===== src/rtl/silife_matrix_8x8.sv =====
// silife_matrix_8x8: 8x8 Game of Life core, one generation per enabled clock.
// Ports: clk, reset (async, active-low), enable, row_select, set_cells, cells.
module silife_matrix_8x8 (
   input  logic       clk,
   input  logic       reset,
   input  logic       enable,
   input  logic [2:0] row_select,
   input  logic [7:0] set_cells,
   output logic [7:0] cells
);

   // Cell (r,c) lives at bit r*8+c; 1 = alive.
   logic [63:0] cell_values;
   logic [63:0] next_values;
   logic [63:0] base_values;
   logic [63:0] set_mask;
   logic [5:0]  row_base;

   // 10x10 view with a ring of constant dead cells, so edge
   // cells see zeros outside the grid instead of wrapping.
   logic [9:0][9:0] pad;

   genvar i, j;
   generate
      for (i = 0; i < 10; i++) begin : g_pad_row
         for (j = 0; j < 10; j++) begin : g_pad_col
            if (i == 0 || i == 9 || j == 0 || j == 9) begin : g_edge
               assign pad[i][j] = 1'b0;
            end else begin : g_cell
               assign pad[i][j] = cell_values[(i-1)*8 + (j-1)];
            end
         end
      end
   endgenerate

   // Neighbour count is 4 bits so a count of 8 cannot overflow.
   generate
      for (i = 0; i < 8; i++) begin : g_row
         for (j = 0; j < 8; j++) begin : g_col
            logic [3:0] nbr;
            logic       alive;
            assign alive = pad[i+1][j+1];
            assign nbr = {3'b000, pad[i][j]}
                       + {3'b000, pad[i][j+1]}
                       + {3'b000, pad[i][j+2]}
                       + {3'b000, pad[i+1][j]}
                       + {3'b000, pad[i+1][j+2]}
                       + {3'b000, pad[i+2][j]}
                       + {3'b000, pad[i+2][j+1]}
                       + {3'b000, pad[i+2][j+2]};
            assign next_values[i*8 + j] =
               (nbr == 4'd3) | (alive & (nbr == 4'd2));
         end
      end
   endgenerate

   assign row_base = {row_select, 3'b000};

   // Set bits are OR'ed in after the rule, so a set always wins.
   always_comb begin
      base_values = enable ? next_values : cell_values;
      set_mask    = {56'd0, set_cells} << row_base;
   end

   always_ff @(posedge clk or negedge reset) begin
      if (!reset) begin
         cell_values <= 64'd0;
      end else begin
         cell_values <= base_values | set_mask;
      end
   end

   assign cells = cell_values[row_base +: 8];

endmodule


===== config.mk =====
export PLATFORM = ihp-sg13g2
export DESIGN_NAME = silife_matrix_8x8
export DESIGN_NICKNAME = d
export VERILOG_FILES = /design/src/rtl/silife_matrix_8x8.sv
export SDC_FILE = /design/constraint.sdc
export NUM_CORES = 1
export LEC_CHECK = 0
export BUFFER_PORTS_ARGS = -buffer_cell sg13g2_buf_2
export CORE_UTILIZATION = 65
export CTS_BUF_LIST = sg13g2_buf_4 sg13g2_buf_8 sg13g2_buf_16
export DETAILED_ROUTE_END_ITERATION = 8
export PLACE_DENSITY = 0.82
export SETUP_SLACK_MARGIN = 0.15
export SYNTH_ARGS = -nofsm -noshare
export SYNTH_HDL_FRONTEND = slang
export SYNTH_SLANG_ARGS = --single-unit

===== constraint.sdc =====
create_clock -name clk -period 2 [get_ports clk]
set_input_delay 0.2 -clock clk [delete_from_list [all_inputs] [get_ports clk]]
set_output_delay 0.2 -clock clk [all_outputs]
set_load 0.01 [all_outputs]

==> reports/metrics.cfg <==
[timing]
fmax_ghz=0.573
relSlewSlack=0.822
final.setup.tns_ns=0
period_share=0.873
fin_hold_ws_ns=0.0790
drv_slew=0
worst_slew_pin_slew_ns=0.445
fin_crit_ns=1.75
fin_skew_ns=0.00333
finalSetupViolCount=0
rsz0062_at_grt=false
hold_viol=0
drv_fanout=1

[yosys]
syn_inst=2144
yosysSeqAreaShare=0.128
syn_area_per_cell_um2=11.4
yosys_warnings=1
yosys_most_used_dff=dfrbpq_1
syn-num-nets=2158
netlist_area_um2=24500
ys_ff_latch=64
ys_types=32

[clock_tree]
cts_buffer_depth=2
cts.clk_slew.worst_paths_ns=0.03
cts_max_level=4
cts_buffers=17
clock-sinks=64
cts-root-buf=buf_8
postCtsHoldBufs=0
tritoncts=done
insertion_delay_ns=0.30

[setup_path]
critPathMaxFanout=8
required_ns=2.16
worstPathArrival_ns=1.91
end_kind=register
r2r_cells=8
critPathLaunchType=register
critical_path_class=register to register

[global_route]
globalRoute.totalOverflow=0
grt_max_degree=17
grt_usage=0.145
antenna_found_initial=0
grt_pass1_wl_um=93100
grt_pass1_vias=14600

[layout]
reg_top3=cell_values x64
n_fill_cell=1971
post-route-cell-area_um2=25200
final_cell_mix=279 x buf_1, 249 x xnor2_1, 217 x o21ai_1
antenna_cells=0
finalNetCount=2198
area_growth_pct=2.78
final_common_cell=buf_1
largest_reg_flops=64
instances_no_fill=2182
drive_gt1_frac=0.0225
top_register=cell_values

[flow_run]
drv_cap=0

[die]
core.rowCount=51
dieArea_um2=52500
tapCellCount=0
io_pins=22
die_x_um=229
coreArea_um2=37400
initial_core_util=0.656
die_h_um=229

[detailed_routing]
vias=15800
dr.pass1.iters=5
ant_nets=0
wl_um=57500
wire_per_inst_um=26.4
first_iter_violations=1259
viasPerCell=7.25
drc_errors=0

[place]
gp_congestion=0.489
dp.cells=2162
dp_hpwl_um=45100
placed_cell_area_um2=24400
port_buffers=21

[status]
status=finished, violations left
violations=max-fanout violations

[min_path]
min_path_cells=3
hp-class=input port to register

-- per-layer routing --
layer,vias up,track usage,routed length (um)
Metal1,7579,-,-
Metal2,7230,0.368,27500
Metal3,990,0.216,24300
Metal4,18,0.0121,5620
Metal5,-,0,112
-- synth_stat cells (all sizes together) (15+ instances only) --
cell / instances / area, um^2
a21o: 73 / 927
a21oi: 170 / 1550
a221oi: 63 / 914
a22oi: 97 / 1050
and2: 72 / 653
and3: 22 / 279
buf: 288 / 2360
dfrbpq: 64 / 3140
inv: 56 / 307
mux2: 43 / 780
mux4: 16 / 610
nand2: 168 / 1220
nand2b: 50 / 454
nand3: 55 / 499
nand4: 31 / 337
nor2: 184 / 1340
nor2b: 15 / 136
nor3: 62 / 562
nor4: 28 / 305
o21ai: 217 / 1970
or2: 35 / 318
or3: 18 / 229
xnor2: 249 / 3610
xor2: 37 / 537
-- worst max-delay path: stages, from the launching register on --
cell and delay, ns:
dfrbpq_1 0.29, buf_2 0.19, xnor2_1 0.15, xnor2_1 0.23
xnor2_1 0.21, o21ai_1 0.15, nand4_1 0.14, mux2_1 0.16
a21oi_1 0.10
-- cell families after synthesis --
logic type	count (synthesis)	synth area share
AND/OR/NAND/NOR	771	0.275
AO/OA/AOI/OAI	620	0.262
buffers and inverters	344	0.109
XOR/XNOR	286	0.169
flip-flops	64	0.128
multiplexers	59	0.0567
-- timing repair --
item	CTS	global route
setup endpoints to repair	0	1
setup buffers	0	3
gates resized for setup	0	0
endpoints found under the hold margin	0	0
-- worst paths after layout --
path / slack [ns] / from / to
max: 0.25 / cell_values[44]$_DFF_PN0_ / cell_values[52]$_DFF_PN0_
max reg2reg: 0.25 / cell_values[44]$_DFF_PN0_ / cell_values[52]$_DFF_PN0_
min: 0.08 / set_cells[5] / cell_values[13]$_DFF_PN0_
min reg2reg: 0.36 / cell_values[5]$_DFF_PN0_ / cell_values[5]$_DFF_PN0_
max in group asynchronous: 1.30 / reset / cell_values[58]$_DFF_PN0_
min in group asynchronous: 0.14 / reset / cell_values[6]$_DFF_PN0_
-- area by class of cell --
type	instances	area (um^2)	area share
inverters	56	307	0.0122
repair buffers	309	2300	0.0912
flip-flops and latches	64	3140	0.124
multi-input cells	1736	18700	0.742
clock buffers	17	749	0.0297
-- per-stage QoR --
step	util	setup WS, ns
after floorplan	-	0.563
after global placement	0.653	0.352
after detailed placement	0.653	0.272
after CTS	0.673	0.262
after global routing	0.674	0.146
final	0.674	0.254
Power is left out: the tool's default activity adds up to more than one toggle a clock period on the data nets, which glitch-free logic cannot reach.
